==> src/rtl/pc_sequencer_if.sv <==
// Bundle of control-flow inputs, instruction-fetch handshake and status outputs
// exchanged between the PC sequencer and its surroundings.
interface pc_sequencer_if;
    logic        branch1;
    logic        branch2;
    logic        zero_bit;
    logic [31:0] jump_pc;
    logic [31:0] alu_result;
    logic        ctrl_valid;
    logic        stall;
    logic        imem_ack;
    logic        imem_req;
    logic [31:0] imem_addr;
    logic [31:0] pc;
    logic        flush;
    logic        misalign_err;
    logic [31:0] retire_count;

    modport master (
        input  branch1,
        input  branch2,
        input  zero_bit,
        input  jump_pc,
        input  alu_result,
        input  ctrl_valid,
        input  stall,
        input  imem_ack,
        output imem_req,
        output imem_addr,
        output pc,
        output flush,
        output misalign_err,
        output retire_count
    );

    modport slave (
        output branch1,
        output branch2,
        output zero_bit,
        output jump_pc,
        output alu_result,
        output ctrl_valid,
        output stall,
        output imem_ack,
        input  imem_req,
        input  imem_addr,
        input  pc,
        input  flush,
        input  misalign_err,
        input  retire_count
    );
endinterface

==> src/rtl/pc_sequencer.sv <==
// Program-counter sequencer: fetch handshake, target selection, redirect flush
// and sticky misalignment halt. All outputs come straight from registers.
module pc_sequencer #(
    parameter logic [31:0] RESET_PC = 32'h0000_0000
) (
    input  logic           clk,
    input  logic           reset,
    pc_sequencer_if.master bus
);

    typedef enum logic [1:0] {
        BOOT  = 2'b00,
        FETCH = 2'b01,
        EXEC  = 2'b10,
        HALT  = 2'b11
    } state_t;

    state_t      state_r;
    state_t      state_next_s;
    logic [31:0] pc_r;
    logic [31:0] retire_count_r;
    logic        flush_r;
    logic        misalign_err_r;
    logic        imem_req_r;

    logic [31:0] pc_plus4_s;
    logic [31:0] target_s;
    logic        redirect_s;
    logic        fire_s;
    logic        misalign_s;
    logic        update_s;

    // Target selection from the branch code; redirect marks every non-sequential path.
    always_comb begin
        pc_plus4_s = pc_r + 32'd4;
        target_s   = pc_plus4_s;
        redirect_s = 1'b0;
        case ({bus.branch2, bus.branch1})
            2'b00: begin
                target_s   = pc_plus4_s;
                redirect_s = 1'b0;
            end
            2'b01: begin
                target_s   = bus.jump_pc;
                redirect_s = 1'b1;
            end
            2'b10: begin
                target_s   = {bus.alu_result[31:1], 1'b0};
                redirect_s = 1'b1;
            end
            2'b11: begin
                if (bus.zero_bit) begin
                    target_s   = bus.jump_pc;
                    redirect_s = 1'b1;
                end else begin
                    target_s   = pc_plus4_s;
                    redirect_s = 1'b0;
                end
            end
            default: begin
                target_s   = pc_plus4_s;
                redirect_s = 1'b0;
            end
        endcase
    end

    // Qualified update event and its alignment outcome.
    always_comb begin
        fire_s     = (state_r == EXEC) && bus.ctrl_valid && !bus.stall;
        misalign_s = redirect_s && (target_s[1:0] != 2'b00);
        update_s   = fire_s && !misalign_s;
    end

    // Next-state logic for the fetch/execute sequence.
    always_comb begin
        state_next_s = state_r;
        case (state_r)
            BOOT: begin
                state_next_s = FETCH;
            end
            FETCH: begin
                if (bus.imem_ack) begin
                    state_next_s = EXEC;
                end else begin
                    state_next_s = FETCH;
                end
            end
            EXEC: begin
                if (fire_s) begin
                    if (misalign_s) begin
                        state_next_s = HALT;
                    end else begin
                        state_next_s = FETCH;
                    end
                end else begin
                    state_next_s = EXEC;
                end
            end
            HALT: begin
                state_next_s = HALT;
            end
            default: begin
                state_next_s = BOOT;
            end
        endcase
    end

    // State register; the fetch request is registered from the next state.
    always_ff @(posedge clk) begin
        if (reset) begin
            state_r    <= BOOT;
            imem_req_r <= 1'b0;
        end else begin
            state_r    <= state_next_s;
            imem_req_r <= (state_next_s == FETCH);
        end
    end

    // Architectural state: pc, retire counter, flush pulse and sticky error.
    always_ff @(posedge clk) begin
        if (reset) begin
            pc_r           <= RESET_PC;
            retire_count_r <= 32'd0;
            flush_r        <= 1'b0;
            misalign_err_r <= 1'b0;
        end else begin
            flush_r <= update_s && redirect_s;
            if (update_s) begin
                pc_r           <= target_s;
                retire_count_r <= retire_count_r + 32'd1;
            end
            if (fire_s && misalign_s) begin
                misalign_err_r <= 1'b1;
            end
        end
    end

    assign bus.imem_req     = imem_req_r;
    assign bus.imem_addr    = pc_r;
    assign bus.pc           = pc_r;
    assign bus.flush        = flush_r;
    assign bus.misalign_err = misalign_err_r;
    assign bus.retire_count = retire_count_r;

endmodule

==> src/flat_wrapper.sv <==
// flat-port wrapper written by rule: the top's interface ports become plain ports
module pc_sequencer_flat 
#(
    parameter logic [31:0] RESET_PC = 32'h0000_0000
)
  (clk, reset, bus_branch1, bus_branch2, bus_zero_bit, bus_jump_pc, bus_alu_result, bus_ctrl_valid, bus_stall, bus_imem_ack, bus_imem_req, bus_imem_addr, bus_pc, bus_flush, bus_misalign_err, bus_retire_count);
  pc_sequencer_if bus_i ();
  input  logic clk;
  input  logic reset;
  input wire logic [$bits(bus_i.branch1)-1:0] bus_branch1;
  input wire logic [$bits(bus_i.branch2)-1:0] bus_branch2;
  input wire logic [$bits(bus_i.zero_bit)-1:0] bus_zero_bit;
  input wire logic [$bits(bus_i.jump_pc)-1:0] bus_jump_pc;
  input wire logic [$bits(bus_i.alu_result)-1:0] bus_alu_result;
  input wire logic [$bits(bus_i.ctrl_valid)-1:0] bus_ctrl_valid;
  input wire logic [$bits(bus_i.stall)-1:0] bus_stall;
  input wire logic [$bits(bus_i.imem_ack)-1:0] bus_imem_ack;
  output wire logic [$bits(bus_i.imem_req)-1:0] bus_imem_req;
  output wire logic [$bits(bus_i.imem_addr)-1:0] bus_imem_addr;
  output wire logic [$bits(bus_i.pc)-1:0] bus_pc;
  output wire logic [$bits(bus_i.flush)-1:0] bus_flush;
  output wire logic [$bits(bus_i.misalign_err)-1:0] bus_misalign_err;
  output wire logic [$bits(bus_i.retire_count)-1:0] bus_retire_count;
  assign bus_i.branch1 = bus_branch1;
  assign bus_i.branch2 = bus_branch2;
  assign bus_i.zero_bit = bus_zero_bit;
  assign bus_i.jump_pc = bus_jump_pc;
  assign bus_i.alu_result = bus_alu_result;
  assign bus_i.ctrl_valid = bus_ctrl_valid;
  assign bus_i.stall = bus_stall;
  assign bus_i.imem_ack = bus_imem_ack;
  assign bus_imem_req = bus_i.imem_req;
  assign bus_imem_addr = bus_i.imem_addr;
  assign bus_pc = bus_i.pc;
  assign bus_flush = bus_i.flush;
  assign bus_misalign_err = bus_i.misalign_err;
  assign bus_retire_count = bus_i.retire_count;
  pc_sequencer #(.RESET_PC(RESET_PC)) u_core (.clk(clk), .reset(reset), .bus(bus_i));
endmodule
==> config.mk <==
export PLATFORM = asap7
export DESIGN_NAME = pc_sequencer_flat
export DESIGN_NICKNAME = d
export VERILOG_FILES = /design/src/rtl/pc_sequencer_if.sv /design/src/rtl/pc_sequencer.sv /design/src/flat_wrapper.sv
export SDC_FILE = /design/constraint.sdc
export NUM_CORES = 1
export LEC_CHECK = 0
export BUFFER_PORTS_ARGS = -buffer_cell BUFx2_ASAP7_75t_R
export CORE_UTILIZATION = 57
export CORNER = BC
export CTS_CLUSTER_DIAMETER = 25
export DETAILED_ROUTE_END_ITERATION = 7
export GPL_TIMING_DRIVEN = 0
export PLACE_DENSITY = 0.87
export SLEW_MARGIN = 40
export SYNTH_ARGS = -nofsm -noshare
export SYNTH_HDL_FRONTEND = slang
export SYNTH_SLANG_ARGS = --single-unit
==> constraint.sdc <==
# times in ps, capacitances in fF
create_clock -name clk -period 432 [get_ports clk]
set_input_delay 86.4 -clock clk [delete_from_list [all_inputs] [get_ports clk]]
set_output_delay 86.4 -clock clk [all_outputs]
set_load 0.5 [all_outputs]
==> impl_results.md, run 1 <==
- CP Data Arrival Time: 292 ps
- Main area contributors after synthesis: DFFHQNx1 30%, BUFx2 7.1%, INVx1 5.1%
- Hold EP: u_core.bus.misalign_err
- Setup CP Type: flop to flop
- # diodes: 0
- Worst EP required: 477 ps
- Hold Fails Final Rpt: 0
- Count leader, synth: INVx1
- Clock insertion delay at the later pin of the skew report: 47 ps
- TNS Setup: 0 ps
- Initial DRC count: 128
- DR WL/cell: 2.22 um
- # DRC: 0
- Synth Warn #: 1
- P&R area growth vs syn: 24.9%
- GRT Max-Usage Layer: M3
- Die area: 165 um^2
- Placer congestion estimate: 0.561
- Avg Synthesized Cell Area: 0.119 um^2
- Largest net degree at the start of global routing: 12
- Postcts setup bufs: 0
- RSZ-0062 raised after global routing: false
- Die height: 12.9 um
- Crit Path Max Fanout: 10
- Rows: 39
- Final setup fails: 0
- Routed vias: 6,346
- Hold Buf Count CTS: 0
- Ys flop type: DFFHQNx1
- Area leader, netlist: DFFHQNx1
- Status: finished, final reports clean
- # Max-Cap Violations: 0
- Initial Util: 59.1%
- PortBufs: 169
- Async set-reset flop share out of synthesis: 0%
- Reg clk slew, reported paths: 18 ps
- Pwr dens: 6300 nW/um^2
- Synth top area share: 29.9%
- FF-to-FF End: u_core.bus.imem_addr[31]
- FF-to-FF path depth: 6
- CP endpoint kind: flop
- Post-DRT Antenna Nets: 0
- Slew HR: 82.2%
- Global-route total usage across every layer: 13.4%
- Nets: 817
- Reg2Reg Setup Slack: 185 ps
- Die Wd: 12.9 um
- M4 Use GR: 4.93%
- DRT Wirelength: 1.84 mm
- Cells after Synth: 565
- Mapped Area: 67.2 um^2
- Cell area after placement: 81.8 um^2
- Layout Skew: 2.95 ps
- Share of layout cells above drive strength 1: 47.5%
- Core area: 114 um^2
- Period Utilization, post-route: 57.2%
- Post-synth top cells: 78 x INVx1, 69 x DFFHQNx1, 65 x BUFx2
- Number of global-route vias before repair: 6,037
- GRT overflow: 0
- TritonCTS clock tree: built
- Minimum clock period: 247 ps
- Dpl hpwl: 1.45 mm
- Post-synth cell types: 35
- Hold Path Class: flop to flop
- CTS resizes: 0
- Final Slew Violations: 0
- R2r startpoint: u_core.bus.imem_addr[5]
- Clk sinks: 69
- Synthesized flop and latch total: 69
- GR Util M2: 27.8%
- CTS Buffer Depth: 2
- CTS buffer count: 9
- VDD IR max: 4.37 mV
- Syn_nets: 637
- Leak: 54.0 nW
- Hold_sp: u_core.bus.misalign_err
- CTS H-Tree Depth: 3
- Vias per cell: 7.66
- Fin area: 83.9 um^2
- First-pass GRT wire length: 2.89 mm
- Setup crit start kind: flop
- Slew @ Worst Pin: 56.9 ps
- Pre-antenna DRT Iters: 4
- Root Buffer: BUFx4
- # IOs: 171
- M3 Usage GRT: 28.2%
- Max Freq: 4050 MHz
- Hold Path Stages: 2
- Register area share after synthesis: 29.9%
[metrics by stage]
| stage | utilization [%] | setup slack [ps] | instances | hold WS [ps] | total power (W) |
|---|---|---|---|---|---|
| after floorplan | - | 181 | 565 | 43.4 | 0.000296 |
| after global placement | 71.9 | 143 | 812 | 46.0 | 0.000321 |
| after detailed placement | 71.9 | 140 | 812 | 46.3 | 0.000322 |
| after CTS | 73.8 | 188 | 828 | 46.6 | 0.000527 |
| after global routing | 73.8 | 181 | 828 | 49.2 | 0.000538 |
| final | 73.8 | 185 | 828 | 46.5 | 0.000529 |
[state kept, by name, indices dropped and copies added (netlist names)]
signal / count
u_core.bus.imem_addr: 32
u_core.bus.retire_count: 32
u_core.state_r: 2
u_core.bus.flush: 1
u_core.bus.imem_req: 1
u_core.bus.misalign_err: 1
[how the worst max path moves through the flow]
stage                                from                     endpoint  slack [ps]  depth (start not counted)
2_1_floorplan              bus_ctrl_valid  u_core.bus.retire_count[14]         181                          8
3_3_place_gp                  bus_branch1     u_core.bus.imem_addr[23]         143                          7
3_5_place_dp                  bus_branch1     u_core.bus.imem_addr[23]         140                          7
4_1_cts           u_core.bus.imem_addr[5]     u_core.bus.imem_addr[31]         188                          6
5_1_grt        u_core.bus.retire_count[2]  u_core.bus.retire_count[14]         181                          8
6_report          u_core.bus.imem_addr[5]     u_core.bus.imem_addr[31]         185                          6
[worst max-delay path, stage by stage, from the launching register on]
cell and delay [ps]:
DFFHQNx1 51, OR5x1 40, BUFx6f 19, OR4x2 43, OR5x1 44, OA211x2 28, OA31x2 17
[cell families after synthesis]
logic type | share of synthesized area (%)
AND/OR/NAND/NOR | 26.6
AO/OA/AOI/OAI | 28.9
buffers and inverters | 12.6
flip-flops | 29.9
XOR/XNOR | 1.91
[layer usage]
metal / routed length, um / vias up
M7: 0 / -
M3: 893 / 633
M5: 91 / 0
M2: 578 / 3221
M1: - / 2369
M4: 276 / 123
M6: 0 / 0
[placed cells by master (no fill, tap or decap), types with 23 or more instances in the layout]
| master | instances |
|---|---|
| OA211x2 | 24 |
| DFFHQNx1 | 69 |
| OR3x1 | 25 |
| BUFx2 | 236 |
| AND3x1 | 28 |
| AO21x1 | 23 |
| INVx1 | 78 |
| OR4x1 | 31 |
[where the power goes]
group	leakage, nW	switching (W)	internal (W)
clock	1.82	0.0000906	0.000124
combinational	40.8	0.0000345	0.0000328
sequential	11.4	0.00000311	0.000244
total	54.0	0.000128	0.000400
[layout make-up]
cell class	instances	area, um^2
multi-input combinational	350	38.6
fill	589	29.8
sequential	69	20.1
timing repair buffer	169	12.3
buffer	68	5.06
inverter	78	3.41
tap	78	2.27
clock buffer	15	2.08
clock inverter	1	0.0729
Note: power is estimated with default switching activity, not from simulation.
==> run 2, diff against run 1 <==
--- a/config.mk
+++ b/config.mk
@@ -6,12 +6,12 @@
 export NUM_CORES = 1
 export LEC_CHECK = 0
 export BUFFER_PORTS_ARGS = -buffer_cell BUFx2_ASAP7_75t_R
-export CORE_UTILIZATION = 57
+export CORE_UTILIZATION = 53
 export CORNER = BC
 export CTS_CLUSTER_DIAMETER = 25
 export DETAILED_ROUTE_END_ITERATION = 7
 export GPL_TIMING_DRIVEN = 0
-export PLACE_DENSITY = 0.87
+export PLACE_DENSITY = 0.82
 export SLEW_MARGIN = 40
 export SYNTH_ARGS = -nofsm -noshare
 export SYNTH_HDL_FRONTEND = slang
==> constraint.sdc (replaced) <==
# times in ps, capacitances in fF
create_clock -name clk -period 250 [get_ports clk]
set_input_delay 50 -clock clk [delete_from_list [all_inputs] [get_ports clk]]
set_output_delay 50 -clock clk [all_outputs]
set_load 0.5 [all_outputs]
==> run 2 against run 1 <==
Net effect: design area shrank 0.61%; die area grew 6.4%; clock skew grew 0.072 ps; non-clock buffer count is the same; fmax grew 1.2%; first-iteration DRC count shrank 14%; register-to-register slack lost 180 ps; combinational power grew 72%; largest cell class unchanged; largest power group unchanged.
==> impl_results.md, run 2 (synthesis results as in run 1) <==
- TritonCTS clock tree: built
- Vias per cell: 7.57
- Multi-input logic area: 38.6 um^2
- DR WL/cell: 2.21 um
- Sequential share of power: 51.8%
- Die Wd: 13.3 um
- Commonest non-fill, non-tap cells in the layout: 235 x BUFx2, 78 x INVx1, 69 x DFFHQNx1, 31 x OR4x1, 28 x AND3x1
- Hold Fails Final Rpt: 0
- Clk sinks: 69
- Max Freq: 4100 MHz
- Post-DRT Antenna Nets: 0
- Min Hold Slack: 19.5 ps
- Initial Util: 54.0%
- Root Buffer: BUFx4
- Pre-antenna DRT Iters: 4
- CP Data Arrival Time: 291 ps
- # Max-Cap Violations: 0
- Worst EP required: 297 ps
- Placer congestion estimate: 0.585
- Nets: 817
- Clock power frac: 34.0%
- Rows: 41
- Initial DRC count: 110
- Status: finished, final reports clean
- FILL cells: 686
- Period Utilization, post-route: 97.7%
- CTS buffer count: 9
- Die area: 176 um^2
- Minimum clock period: 244 ps
- Setup CP Type: flop to flop
- Hold Path Class: input port to flop
- Final setup fails: 0
- CTS resizes: 0
- Routed vias: 6,295
- Final Slew Violations: 0
- Clock insertion delay at the later pin of the skew report: 48 ps
- Reg2Reg Setup Slack: 6 ps
- R2r startpoint: u_core.bus.imem_addr[5]
- Leak: 53.3 nW
- RSZ-0062 raised after global routing: false
- Hold_sp: reset
- Fin area: 83.4 um^2
- FF+latch area: 20.1 um^2
- Sw frac: 28.2%
- FF-to-FF path depth: 6
- CP endpoint kind: flop
- CTS H-Tree Depth: 3
- Hold Path Stages: 3
- # DRC: 0
- P_sw: 0.000231 W
- PortBufs: 169
- Cell area after placement: 81.9 um^2
- Setup crit start kind: flop
- Postcts setup bufs: 0
- Share of layout cells above drive strength 1: 47.5%
- Pwr dens: 9850 nW/um^2
- Layout Skew: 3.02 ps
- GRT overflow: 0
- # diodes: 0
- Slew @ Worst Pin: 59.3 ps
- Commonest non-fill, non-tap cell in the layout: BUFx2
- DRT Wirelength: 1.84 mm
- Largest net degree at the start of global routing: 13
- Combinational share of power: 14.2%
- Dpl hpwl: 1.45 mm
- FF-to-FF End: u_core.bus.imem_addr[31]
- Die height: 13.3 um
- Core area: 124 um^2
- Slew HR: 81.5%
- Global-route total usage across every layer: 12.6%
- # IOs: 171
- Cell Int Power: 0.000591 W
- Number of global-route vias before repair: 6,031
- Hold EP: u_core.bus.retire_count[17]
- P&R area growth vs syn: 24.2%
- CTS Buffer Depth: 2
- Hold Buf Count CTS: 0
- VDD IR max: 9.34 mV
- Crit Path Max Fanout: 10
- First-pass GRT wire length: 2.90 mm
- Reg clk slew, reported paths: 18 ps
-- run 2: cell count changes in the layout (fill, tap and decap cells not counted), sizes merged --
cell,change
BUF,-4
INV,+4
-- run 2: cell type report --
cell class              count  area share (%)
well taps                  82            2.87
inverters                  78            4.09
flip-flops and latches     69            24.1
multi-input cells         350            46.3
plain buffers              68            6.06
clock inverters             5           0.507
repair buffers            169            14.8
clock buffers              11            1.33
-- run 2: critical path: stages, from the launching register on --
cell and delay, ps:
DFFHQNx1 51, OR5x1 39, BUFx6f 17, OR4x2 43, OR5x1 44, OA211x2 28, OA31x2 17
-- run 2: how the worst max path moves through the flow --
stage | start | end | slack (ps) | cells past startpoint
final | u_core.bus.imem_addr[5] | u_core.bus.imem_addr[31] | 6 | 6
after global routing | u_core.bus.retire_count[4] | u_core.bus.retire_count[14] | 0.4 | 8
after detailed placement | bus_branch1 | u_core.bus.imem_addr[23] | -5 | 7
after global placement | bus_branch1 | u_core.bus.imem_addr[23] | -3 | 7
after CTS | u_core.bus.retire_count[4] | u_core.bus.retire_count[14] | 7 | 8
after floorplan | u_core.bus.imem_addr[5] | u_core.bus.imem_addr[31] | 17 | 6
-- run 2: through the flow --
step / util (%) / power (W) / worst slack, ps / cells / setup TNS (ps)
final: 67.1 / 0.000822 / 5.86 / 832 / 0
after global routing: 67.1 / 0.000839 / 0.410 / 832 / 0
after CTS: 67.1 / 0.000822 / 7.10 / 832 / 0
after detailed placement: 65.9 / 0.000557 / -4.99 / 816 / -7.82
after global placement: 65.9 / 0.000556 / -2.89 / 816 / -2.89
after floorplan: - / 0.000511 / 17.3 / 565 / 0
-- run 2: per-layer routing --
layer	global-route usage, %	routed length [um]	vias to the layer above
M5	4.06	84	2
M1	-	-	2369
M2	26.7	607	3259
M4	5.28	250	109
M6	0	1	0
M7	0	0	-
M3	25.7	896	556
-- run 2: power by group through the flow --
stage / Sequential [W] / Combinational [W] / Clock [W]
6_report: 0.000426 / 0.000116 / 0.000280
5_1_grt: 0.000426 / 0.000121 / 0.000292
4_1_cts: 0.000426 / 0.000116 / 0.000280
3_5_place_dp: 0.000442 / 0.000116 / 0
3_3_place_gp: 0.000442 / 0.000114 / 0
2_1_floorplan: 0.000441 / 0.0000698 / 0
==> run 3, diff against run 2 <==
--- a/config.mk
+++ b/config.mk
@@ -5,13 +5,14 @@
 export SDC_FILE = /design/constraint.sdc
 export NUM_CORES = 1
 export LEC_CHECK = 0
+export ABC_AREA = 1
 export BUFFER_PORTS_ARGS = -buffer_cell BUFx2_ASAP7_75t_R
-export CORE_UTILIZATION = 53
+export CORE_UTILIZATION = 55
 export CORNER = BC
 export CTS_CLUSTER_DIAMETER = 25
 export DETAILED_ROUTE_END_ITERATION = 7
 export GPL_TIMING_DRIVEN = 0
-export PLACE_DENSITY = 0.82
+export PLACE_DENSITY = 0.83
 export SLEW_MARGIN = 40
 export SYNTH_ARGS = -nofsm -noshare
 export SYNTH_HDL_FRONTEND = slang
==> run 3 against run 2 <==
Net effect: synthesized area grew 19%; flip-flop and latch count unchanged; clock skew up 0.93 ps; fmax increased by 1.1%; setup slack gained 2.6 ps; critical endpoint is now u_core.bus.retire_count[23]; highest routed layer unchanged.
==> impl_results.md, run 3 <==
- Count leader, synth: NOR2x1
- Avg Synthesized Cell Area: 0.112 um^2
- Max Freq: 4140 MHz
- Clock insertion delay at the later pin of the skew report: 49 ps
- DRT Wirelength: 1.87 mm
- Post-DRT Antenna Nets: 0
- GRT overflow: 0
- Most frequent CP cell: NAND2x1
- Hold EP: u_core.bus.imem_addr[10]
- CTS buffer count: 9
- Commonest non-fill, non-tap cells in the layout: 221 x BUFx2, 132 x NOR2x1, 108 x NAND2x1, 89 x INVx1, 69 x DFFHQNx1
- Hold Fails Final Rpt: 0
- Die area: 197 um^2
- Initial Util: 56.0%
- FF-to-FF End: u_core.bus.retire_count[23]
- Reg2Reg Setup Slack: 8 ps
- Clk sinks: 69
- Post-synth top cells: 132 x NOR2x1, 111 x NAND2x1, 89 x INVx1
- Global-route total usage across every layer: 11.5%
- Vias per cell: 6.66
- Rows: 44
- Final Slew Violations: 0
- Commonest non-fill, non-tap cell in the layout: BUFx2
- CP Data Arrival Time: 278 ps
- # Max-Cap Violations: 0
- Hold Buf Count CTS: 0
- Pwr dens: 10,000 nW/um^2
- Final setup fails: 0
- Register area share after synthesis: 25.2%
- Share of layout cells above drive strength 1: 34.2%
- P&R area growth vs syn: 21.8%
- Setup slack after placement: -20.0 ps
- Initial DRC count: 118
- CTS H-Tree Depth: 3
- Fin worst setup slack: 8.45 ps
- Area leader, netlist: DFFHQNx1
- Status: finished, final reports clean
- Largest net degree at the start of global routing: 12
- # DRC: 0
- Synthesized flop and latch total: 69
- Placer congestion estimate: 0.568
- Tot Pwr: 0.000975 W
- Slew @ Worst Pin: 60.5 ps
- TritonCTS clock tree: built
- R2r startpoint: u_core.bus.retire_count[0]
- Core area: 142 um^2
- Leak: 58.9 nW
- Nets: 967
- CTS Buffer Depth: 2
- FF-to-FF path depth: 8
- VDD IR max: 3.77 mV
- Crit-path max cell delay: 49 ps
- Hold Path Stages: 5
- Synth Warn #: 1
- CP endpoint kind: flop
- Post-layout util: 68.2%
- Ys flop type: DFFHQNx1
- Worst EP required: 287 ps
- Setup CP Type: flop to flop
- Period Utilization, post-route: 96.6%
- Hold_sp: bus_jump_pc[10]
- # diodes: 0
- # IOs: 171
- Pre-antenna DRT Iters: 4
- Reg clk slew, reported paths: 19 ps
- Mapped Area: 79.8 um^2
- Cells after Synth: 715
- Layout Skew: 3.96 ps
- Minimum clock period: 242 ps
- PortBufs: 169
- DR WL/cell: 1.89 um
- Die Wd: 14.0 um
- RSZ-0062 raised after global routing: false
- CP Cell Sequence: NOR2x1, NAND2x1, NOR2x2, NAND2x1, NOR2x1, XOR2x2, NAND2x1, AOI21x1
- Number of global-route vias before repair: 6,125
- Hold Path Class: input port to flop
- Crit Path Max Fanout: 10
- Slew HR: 81.1%
- Synth top area share: 25.2%
- Slowest stage cell, crit path: DFFHQNx1
- Setup crit start kind: flop
- First-pass GRT wire length: 2.89 mm
- Main area contributors after synthesis: DFFHQNx1 25%, NOR2x1 14%, NAND2x1 12%
- Routed vias: 6,583
- Dpl hpwl: 1.50 mm
- Die height: 14.0 um
- Async set-reset flop share out of synthesis: 0%
- Root Buffer: BUFx4
- Syn_nets: 787
- Post-synth cell types: 31
- FILL cells: 843
-- run 3: layer usage --
metal / GRT usage, % / wire length, um
M2: 26.6 / 709
M3: 21.7 / 827
M4: 3.78 / 228
M5: 3.99 / 98
M6: 0 / 3
M7: 0 / 0
-- run 3: metrics by stage --
step | setup TNS, ps | std cells | cell area [um^2] | hold WS (ps)
floorplan | 0 | 715 | 79.8 | 39.8
global placement | -693 | 972 | 94.7 | 42.5
finish | 0 | 988 | 97.2 | 25.9
CTS | 0 | 988 | 97.0 | 25.4
global route | 0 | 988 | 97.2 | 25.1
detailed placement | -796 | 972 | 94.7 | 42.1
-- run 3: logic make-up after synthesis --
group / count (synthesis) / share of synthesized area [%]
buffers and inverters: 153 / 11.1
AND/OR/NAND/NOR: 304 / 35.1
XOR/XNOR: 20 / 4.02
flip-flops: 69 / 25.2
AO/OA/AOI/OAI: 169 / 24.5
-- run 3: how the worst max path moves through the flow --
stage,endpoint,cells after the start,from
after global placement,u_core.bus.imem_addr[20],12,bus_branch2
after CTS,u_core.bus.imem_addr[21],9,u_core.bus.imem_addr[2]
after detailed placement,u_core.bus.imem_addr[20],12,bus_branch2
after floorplan,u_core.bus.imem_addr[20],11,bus_branch2
final,u_core.bus.retire_count[23],8,u_core.bus.retire_count[0]
after global routing,u_core.bus.retire_count[23],8,u_core.bus.retire_count[0]
-- run 3: layout make-up --
class / instances / area (um^2) / share of cell area [%]
Buffer: 62 / 4.84 / 4.98
Multi-Input combinational cell: 493 / 51.0 / 52.5
Timing Repair Buffer: 169 / 12.3 / 12.7
Clock buffer: 16 / 2.32 / 2.39
Tap cell: 88 / 2.57 / 2.64
Sequential cell: 69 / 20.1 / 20.7
Inverter: 91 / 4.04 / 4.16
-- run 3: timing repair --
item                                    4_1_cts  5_1_grt
setup buffers                                 0        0
resized for setup                             0        3
endpoints found under the setup margin        0        4
-- run 3: critical path: cells and delay by family (launching register included) --
kind            cells  cell delay [ps]
compound gates      1               10
xor+xnor            1               30
flops               1               49
simple gates        6              137
-- run 3: power breakdown --
| group | internal (W) | switching, W | total, W | leakage [nW] |
|---|---|---|---|---|
| sequential | 0.000424 | 0.00000750 | 0.000431 | 11.4 |
| clock | 0.000239 | 0.000154 | 0.000393 | 2.00 |
| combinational | 0.0000671 | 0.0000838 | 0.000151 | 45.5 |
